==> src/rtl/dbg_uart_streamer.sv <==
// dbg_uart_streamer: captures a snapshot of CPU debug state on a trigger and
// streams it to a byte-wide UART transmitter as a fixed frame:
//   A5, status, pc hi/lo, sp hi/lo, AF hi/lo, BC hi/lo, DE hi/lo, HL hi/lo, opcode
// Optional feature macro: DBG_STREAM_CHECKSUM_EN appends a 16th byte chosen so
// that bytes 1..15 sum to zero modulo 256.
// Triggers arriving while a frame is in flight are counted (saturating) in
// drop_count and otherwise ignored.
module dbg_uart_streamer (
  input  logic        clk,
  input  logic        rst,
  input  logic        trigger,
  input  logic [15:0] dbg_pc,
  input  logic [15:0] dbg_sp,
  input  logic [15:0] dbg_AF,
  input  logic [15:0] dbg_BC,
  input  logic [15:0] dbg_DE,
  input  logic [15:0] dbg_HL,
  input  logic [7:0]  dbg_last_opcode,
  input  logic [5:0]  dbg_stage,
  input  logic        dbg_halted,
  input  logic        dbg_instruction_retired,
  input  logic        is_transmitting,
  output logic        transmit,
  output logic [7:0]  tx_byte,
  output logic        busy,
  output logic [7:0]  drop_count
);

`ifdef DBG_STREAM_CHECKSUM_EN
  localparam int unsigned NBYTES = 16;
`else
  localparam int unsigned NBYTES = 15;
`endif
  localparam logic [3:0] LAST_IDX = 4'(NBYTES - 1);

  typedef enum logic [1:0] {
    ST_IDLE = 2'd0,
    ST_SEND = 2'd1,
    ST_HOLD = 2'd2,
    ST_WAIT = 2'd3
  } state_t;

  typedef struct packed {
    logic [15:0] pc;
    logic [15:0] sp;
    logic [15:0] af;
    logic [15:0] bc;
    logic [15:0] de;
    logic [15:0] hl;
    logic [7:0]  opcode;
    logic [5:0]  stage;
    logic        halted;
    logic        retired;
  } snap_t;

  state_t     state_q, state_d;
  logic [3:0] idx_q, idx_d;
  snap_t      snap_q, snap_d;
  logic       transmit_q, transmit_d;
  logic [7:0] tx_byte_q, tx_byte_d;
  logic       busy_q, busy_d;
  logic [7:0] drop_q, drop_d;

  function automatic logic [7:0] status_byte(input snap_t s);
    return {s.halted, s.retired, s.stage};
  endfunction

`ifdef DBG_STREAM_CHECKSUM_EN
  // Two's complement of the byte sum over status..opcode (8-bit wraparound).
  function automatic logic [7:0] checksum(input snap_t s);
    logic [7:0] sum;
    sum = status_byte(s)
        + s.pc[15:8] + s.pc[7:0] + s.sp[15:8] + s.sp[7:0]
        + s.af[15:8] + s.af[7:0] + s.bc[15:8] + s.bc[7:0]
        + s.de[15:8] + s.de[7:0] + s.hl[15:8] + s.hl[7:0]
        + s.opcode;
    return 8'h00 - sum;
  endfunction
`endif

  function automatic logic [7:0] frame_byte(input snap_t s, input logic [3:0] idx);
    logic [7:0] b;
    case (idx)
      4'd0:    b = 8'hA5;
      4'd1:    b = status_byte(s);
      4'd2:    b = s.pc[15:8];
      4'd3:    b = s.pc[7:0];
      4'd4:    b = s.sp[15:8];
      4'd5:    b = s.sp[7:0];
      4'd6:    b = s.af[15:8];
      4'd7:    b = s.af[7:0];
      4'd8:    b = s.bc[15:8];
      4'd9:    b = s.bc[7:0];
      4'd10:   b = s.de[15:8];
      4'd11:   b = s.de[7:0];
      4'd12:   b = s.hl[15:8];
      4'd13:   b = s.hl[7:0];
      4'd14:   b = s.opcode;
`ifdef DBG_STREAM_CHECKSUM_EN
      4'd15:   b = checksum(s);
`endif
      default: b = 8'h00;
    endcase
    return b;
  endfunction

  // Next-state logic: frame sequencing, snapshot capture, drop counting.
  always_comb begin
    state_d    = state_q;
    idx_d      = idx_q;
    snap_d     = snap_q;
    transmit_d = 1'b0;
    tx_byte_d  = tx_byte_q;
    drop_d     = drop_q;

    case (state_q)
      ST_IDLE: begin
        if (trigger) begin
          snap_d = '{pc: dbg_pc, sp: dbg_sp, af: dbg_AF, bc: dbg_BC,
                     de: dbg_DE, hl: dbg_HL, opcode: dbg_last_opcode,
                     stage: dbg_stage, halted: dbg_halted,
                     retired: dbg_instruction_retired};
          idx_d   = 4'd0;
          state_d = ST_SEND;
        end else begin
          state_d = ST_IDLE;
        end
      end
      ST_SEND: begin
        if (!is_transmitting) begin
          transmit_d = 1'b1;
          tx_byte_d  = frame_byte(snap_q, idx_q);
          state_d    = ST_HOLD;
        end else begin
          state_d = ST_SEND;
        end
      end
      // The UART raises its busy flag a cycle after the pulse; ignore it here.
      ST_HOLD: begin
        state_d = ST_WAIT;
      end
      ST_WAIT: begin
        if (!is_transmitting) begin
          if (idx_q == LAST_IDX) begin
            state_d = ST_IDLE;
          end else begin
            idx_d   = idx_q + 4'd1;
            state_d = ST_SEND;
          end
        end else begin
          state_d = ST_WAIT;
        end
      end
      default: begin
        state_d = ST_IDLE;
      end
    endcase

    // Any trigger outside IDLE (including the final WAIT cycle) is dropped.
    if (trigger && (state_q != ST_IDLE) && (drop_q != 8'hFF)) begin
      drop_d = drop_q + 8'd1;
    end else begin
      drop_d = drop_d;
    end

    busy_d = (state_d != ST_IDLE);
  end

  // State and output registers with synchronous reset.
  always_ff @(posedge clk) begin
    if (rst) begin
      state_q    <= ST_IDLE;
      idx_q      <= 4'd0;
      snap_q     <= '0;
      transmit_q <= 1'b0;
      tx_byte_q  <= 8'h00;
      busy_q     <= 1'b0;
      drop_q     <= 8'h00;
    end else begin
      state_q    <= state_d;
      idx_q      <= idx_d;
      snap_q     <= snap_d;
      transmit_q <= transmit_d;
      tx_byte_q  <= tx_byte_d;
      busy_q     <= busy_d;
      drop_q     <= drop_d;
    end
  end

  assign transmit   = transmit_q;
  assign tx_byte    = tx_byte_q;
  assign busy       = busy_q;
  assign drop_count = drop_q;

endmodule

==> config.mk <==
export PLATFORM = ihp-sg13g2
export DESIGN_NAME = dbg_uart_streamer
export DESIGN_NICKNAME = d
export VERILOG_FILES = /design/src/rtl/dbg_uart_streamer.sv
export SDC_FILE = /design/constraint.sdc
export NUM_CORES = 1
export LEC_CHECK = 0
export ABC_AREA = 1
export BUFFER_PORTS_ARGS = -buffer_cell sg13g2_buf_2
export CORE_ASPECT_RATIO = 0.6
export CORE_MARGIN = 20
export CORE_UTILIZATION = 28
export DETAILED_ROUTE_END_ITERATION = 16
export PLACE_DENSITY_LB_ADDON = 0.15
export SETUP_SLACK_MARGIN = 0.5
export SYNTH_ARGS = -nofsm -noshare
export SYNTH_HDL_FRONTEND = slang
export SYNTH_SLANG_ARGS = --single-unit
==> constraint.sdc <==
create_clock -name clk -period 1.55 [get_ports clk]
set_input_delay 0.155 -clock clk [delete_from_list [all_inputs] [get_ports clk]]
set_output_delay 0.155 -clock clk [all_outputs]
set_load 0.02 [all_outputs]
## Yosys cells after proc, flatten, opt, wreduce, memory -nomap -nowiden

Index checks and enable logic that the tools add are counted.

| storage, ports and cells | value |
|---|---|
| bits in registers | 136 |
| latch bits | 0 |
| bits in writable memories | 0 |
| ROM bits | 0 |
| bits of input ports | 116 |
| output and inout bits | 18 |
| logic and storage cells | 63 |
| memories kept | 0 |

| operators by class | value |
|---|---|
| add/subtract/negate cells | 2 |
| $mul | 0 |
| div/mod/pow operators | 0 |
| order comparisons | 0 |
| eq/ne operators | 21 |
| shift-type cells | 0 |
| mux-type cells | 11 |
| bitwise gates (word level) | 2 |
| reduce and logical (&&, ||, !) cells | 11 |

Operator list:

| operator | number |
|---|---|
| one-hot mux 8 bit (15 select lines) | 1 |
| == test 4 bit, second input constant | 7 |
| == test 4 x 3 -> 1 bit, second input constant | 4 |
| 2-to-1 mux 4 bit | 3 |
| adder 8 x 1 -> 8 bit, second input constant | 1 |
| == test 4 x 2 -> 1 bit, second input constant | 2 |
| inequality test 8 bit, second input constant | 1 |
| one-hot mux 2 bit (4 select lines) | 1 |
| one-hot mux 4 bit (2 select lines) | 1 |
| inequality test 2 bit, second input constant | 3 |
| nonzero test 2 bit | 3 |
| adder 4 x 1 -> 4 bit, second input constant | 1 |
| == test 2 bit, second input constant | 2 |
| == test 4 x 1 -> 1 bit, second input constant | 1 |
| logical NOT 4 bit | 1 |
| 2-to-1 mux 2 bit | 2 |
| AND reduction 2 bit | 2 |
| AND reduction 4 bit | 1 |
| 2-to-1 mux 1 bit | 3 |
| == test 2 x 1 -> 1 bit, second input constant | 1 |
| logical AND 1 bit | 2 |
| logical NOT 2 bit | 1 |
| NOT 1 bit | 2 |
| OR reduction 2 bit | 1 |

## Longest topological paths before layout

| depth | value |
|---|---|
| word-level depth | 5 |
| mapped depth | 11 |
| gate-level depth less buffers | 10 |

## Least setup slack after synthesis

OpenSTA, ideal clock, no wires.

| timing | value |
|---|---|
| path kind | register to register |
| start point | reg drop_q[0], in the netlist drop_count[0] |
| end point | reg drop_q[5], in the netlist drop_count[5] |
| setup time | 0.126 ns |
| data arrival time | 0.948 ns |
| required time | 1.424 ns |
| setup slack | 0.476 ns |
| cell stages (with the launch flop) | 7 |
| clock period less this slack | 1.074 ns |
| path through | dfrbpq_1 > nand3_1 > nor3_2 > nand3_1 > nand2_2 > nand3_1 > a21oi_2 |

| between the ends | value |
|---|---|
| longest elaborated chain between the ends | 2 |

Ends and longest elaborated chain:

| what | line | RTL |
|---|---|---|
| start: declaration | 62 | `logic [7:0] drop_q, drop_d;` |
| start signal: assignment | 186 | `drop_q <= drop_d;` |
| branches (longest 2 deep; another with adder 8 x 1 -> 8 bit) | -- |  |

Several ways; the timed one is not identified.
A chain may end at the register's enable or synchronous reset.

## Worst setup path after layout

| timing | value |
|---|---|
| start point | reg idx_q[2] |
| end point | reg tx_byte_q[0], in the netlist tx_byte[0] |

| between the ends | value |
|---|---|
| longest elaborated chain between the ends | 2 |

Ends and longest elaborated chain:

| what | line | RTL |
|---|---|---|
| start: declaration | 57 | `logic [3:0] idx_q, idx_d;` |
| start signal: assignment | 181 | `idx_q <= idx_d;` |
| == test 4 bit, or another cell as far along | 83 | `case (idx)` |
| one-hot mux 8 bit (15 select lines) * | 83 |  |
| end signal: assignment | 184 | `tx_byte_q <= tx_byte_d;` |
| end: declaration | 60 | `logic [7:0] tx_byte_q, tx_byte_d;` |

Mark *: on every way between the ends. The rest lies on a longest branch, timed or not.

==> qor.txt <==
Synthesis-to-layout area growth - 51.6%
Post-layout nets - 1416
Worst Hold Class - in2reg
First-pass GRT wire length - 51000 um
Vias/cell - 5.00
Die H - 202 um
Vias - 6533
Xor/xnor cell area share of the yosys netlist - 0.00591
Fill count - 2694
Setup TNS Final - 0 ns
Inserted Clock Buffers - 49
Yosys warnings - 1
Clk_skew - 0.00652 ns
Clk Latency, worst-skew pair - 0.38 ns
Area fraction in compound gates after synthesis - 0.197
R2R Setup Slk - 0.43 ns
Clock Path Buffers - 3
Fin crit share - 0.723
CTS tree - built
Pin count of the biggest net entering global routing - 17
WL final - 34600 um
Core area - 42800 um^2
Post-route DRC - 0
Initial Util - 0.287
Wire per inst - 26.5 um
Peak Freq - 893 MHz
Pwr per Cell Area - 581 nW/um^2
CTS Root Cell - buf_8
Critical path origin - idx_q[2]
H-tree depth - 5
Dpl hpwl - 27200 um
R2R Path End - tx_byte[0]
Cell Area, Synth - 12300 um^2
Final Non-Filler Cells - 1307
Top cell type's share of synthesized area - 0.543
Pre-antenna DRT Iters - 4
CP arrival - 1.37 ns
WL Metal4 - 298 um
R2R cell count - 9
Initial antenna violation count - 0
Slew Limit Fails - 0
Post-route Metal2 wirelength - 16600 um
Clock Pin Slew Worst Setup and Hold Paths - 0.03 ns
Gpl congestion - 0.522
Post-synthesis simple-gate area fraction - 0.155
Max Cap Violations - 0
Count of different cell masters after synthesis - 26
Cell row count - 42
Diode count - 0
Post-synthesis mux area share - 0
DR iter-0 viols - 205
Synth area leaders - dfrbpq_1, o21ai_1, a21oi_1
Chip Width - 310 um
Worst r2r src - idx_q[2]
Startpoint Class - register
Vias in the first global route - 7068
Placed Cells - 1111
Well-Tap Cells - 0
Relative slew slack - 0.913
Ys flop type - dfrbpq_1
CP required - 1.80 ns
# setup viols final - 0
Final Hold Viols - 0
Mean Syn Cell Area - 15.1 um^2
Critical path endpoint - tx_byte[0]
Pleak - 1630 nW
RSZ-0062 raised after global routing - true
Total track usage - 0.0723
Max-fanout violation count - 1
Share of layout cells above drive strength 1 - 0.259
Failing checks - max-fanout violations
Sequential area share after synthesis - 0.543
Max VDD drop - 0.00993 V
Metal3 wire length - 17700 um
Count leader, synth - dfrbpq_1
Combinational family with the most area after synthesis - compound AO/OA/AOI/OAI gates
Die area - 62700 um^2
ANT nets after route - 0
Final Critical Period - 1.12 ns
Total gr overflow - 0
Synth top cells by count - dfrbpq_1, o21ai_1, inv_1
Clock sinks - 136
I/O Buffers - 133
Yosys reg bits - 136
Crit path max fanout - 6
IO Count - 134
Status - complete, but fails checks
Synth Instances - 813
Actual slew at the worst max-slew pin - 0.219 ns
Crit path kind - reg2reg
Endpoint class of the critical path - register
Synth area leader - dfrbpq_1
area by class of cell:
type / count / area [um^2] / share of cell area
flip-flops and latches: 136 / 6680 / 0.359
clock buffers: 50 / 1510 / 0.0813
clock inverters: 8 / 43.5 / 0.00234
inverters: 132 / 742 / 0.0399
multi-input cells: 499 / 4640 / 0.250
repair buffers: 346 / 3990 / 0.215
tie cells: 136 / 987 / 0.0531
per-stage QoR:
stage                     worst slack [ns]  power, W  hold slack [ns]  utilization  cell area [um^2]
after floorplan                      0.508   0.00580            0.265            -             13300
after global placement               0.189   0.00616            0.278        0.340             14600
after detailed placement             0.222   0.00616            0.283        0.340             14600
after CTS                            0.444    0.0108         0.000157        0.421             18100
after global routing                 0.330    0.0112          0.00171        0.434             18600
final                                0.430    0.0108          0.00499        0.434             18600
layout by cell type (no fill, tap or decap), drive strengths merged:
cell	instances
nor2	129
nand4	1
nand3b	1
nand2	49
xor2	1
nand3	16
dlygate4sd3	83
nor4	16
o21ai	133
nand2b	2
inv	140
a221oi	1
xnor2	4
a21oi	126
tiehi	136
dfrbpq	136
nor3	17
a22oi	3
buf	313
registers in the layout (all words and copies together), names as in the netlist:
| register | flops |
|---|---|
| idx_q | 4 |
| transmit | 1 |
| state_q | 2 |
| drop_count | 8 |
| tx_byte | 8 |
| snap_q | 112 |
| busy | 1 |
worst min-delay path by stage:
| stage | from | end | slack, ns | cells past startpoint |
|---|---|---|---|---|
| global route | dbg_HL[3] | snap_q[19] | 0.002 | 3 |
| CTS | dbg_pc[12] | snap_q[108] | 0.0002 | 3 |
| finish | dbg_pc[12] | snap_q[108] | 0.005 | 3 |
| global placement | snap_q[39] | snap_q[39] | 0.28 | 2 |
| floorplan | snap_q[58] | snap_q[58] | 0.27 | 2 |
| detailed placement | snap_q[19] | snap_q[19] | 0.28 | 2 |
timing repair:
item | in CTS | in global routing
setup buffers | 34 | 21
gates resized for setup | 70 | 66
pin swaps | 29 | 31
setup endpoints to repair | 133 | 117
endpoints found under the hold margin | 85 | 1
hold buffers | 82 | 1
logic make-up after synthesis:
family	after synthesis
xor gates and xnor gates	5
and+or+nand+nor	231
DFF	136
AOI/OAI and AO/OA	263
other	1
buffers and inverters	177
worst max-delay path: stages (launching register included):
cell and delay [ns]:
dfrbpq_2 0.23, inv_2 0.04, nor2_2 0.12, nand2_2 0.12, buf_1 0.13, nor2_1 0.13
nor4_1 0.07, nand2_1 0.05, nor2_1 0.04, nor2_1 0.06
layer usage:
metal / vias to the layer above / part of all wire / global-route usage
Metal4: 2 / 0.0086 / 0
Metal2: 2864 / 0.48 / 0.153
Metal1: 3612 / - / -
Metal3: 55 / 0.51 / 0.137
Metal5: - / 0.000058 / 0
power by group:
group          switching, W  internal [W]
clock               0.00132       0.00308
combinational      0.000628      0.000504
sequential        0.0000752       0.00519
Note: power is estimated with default switching activity, not from simulation.
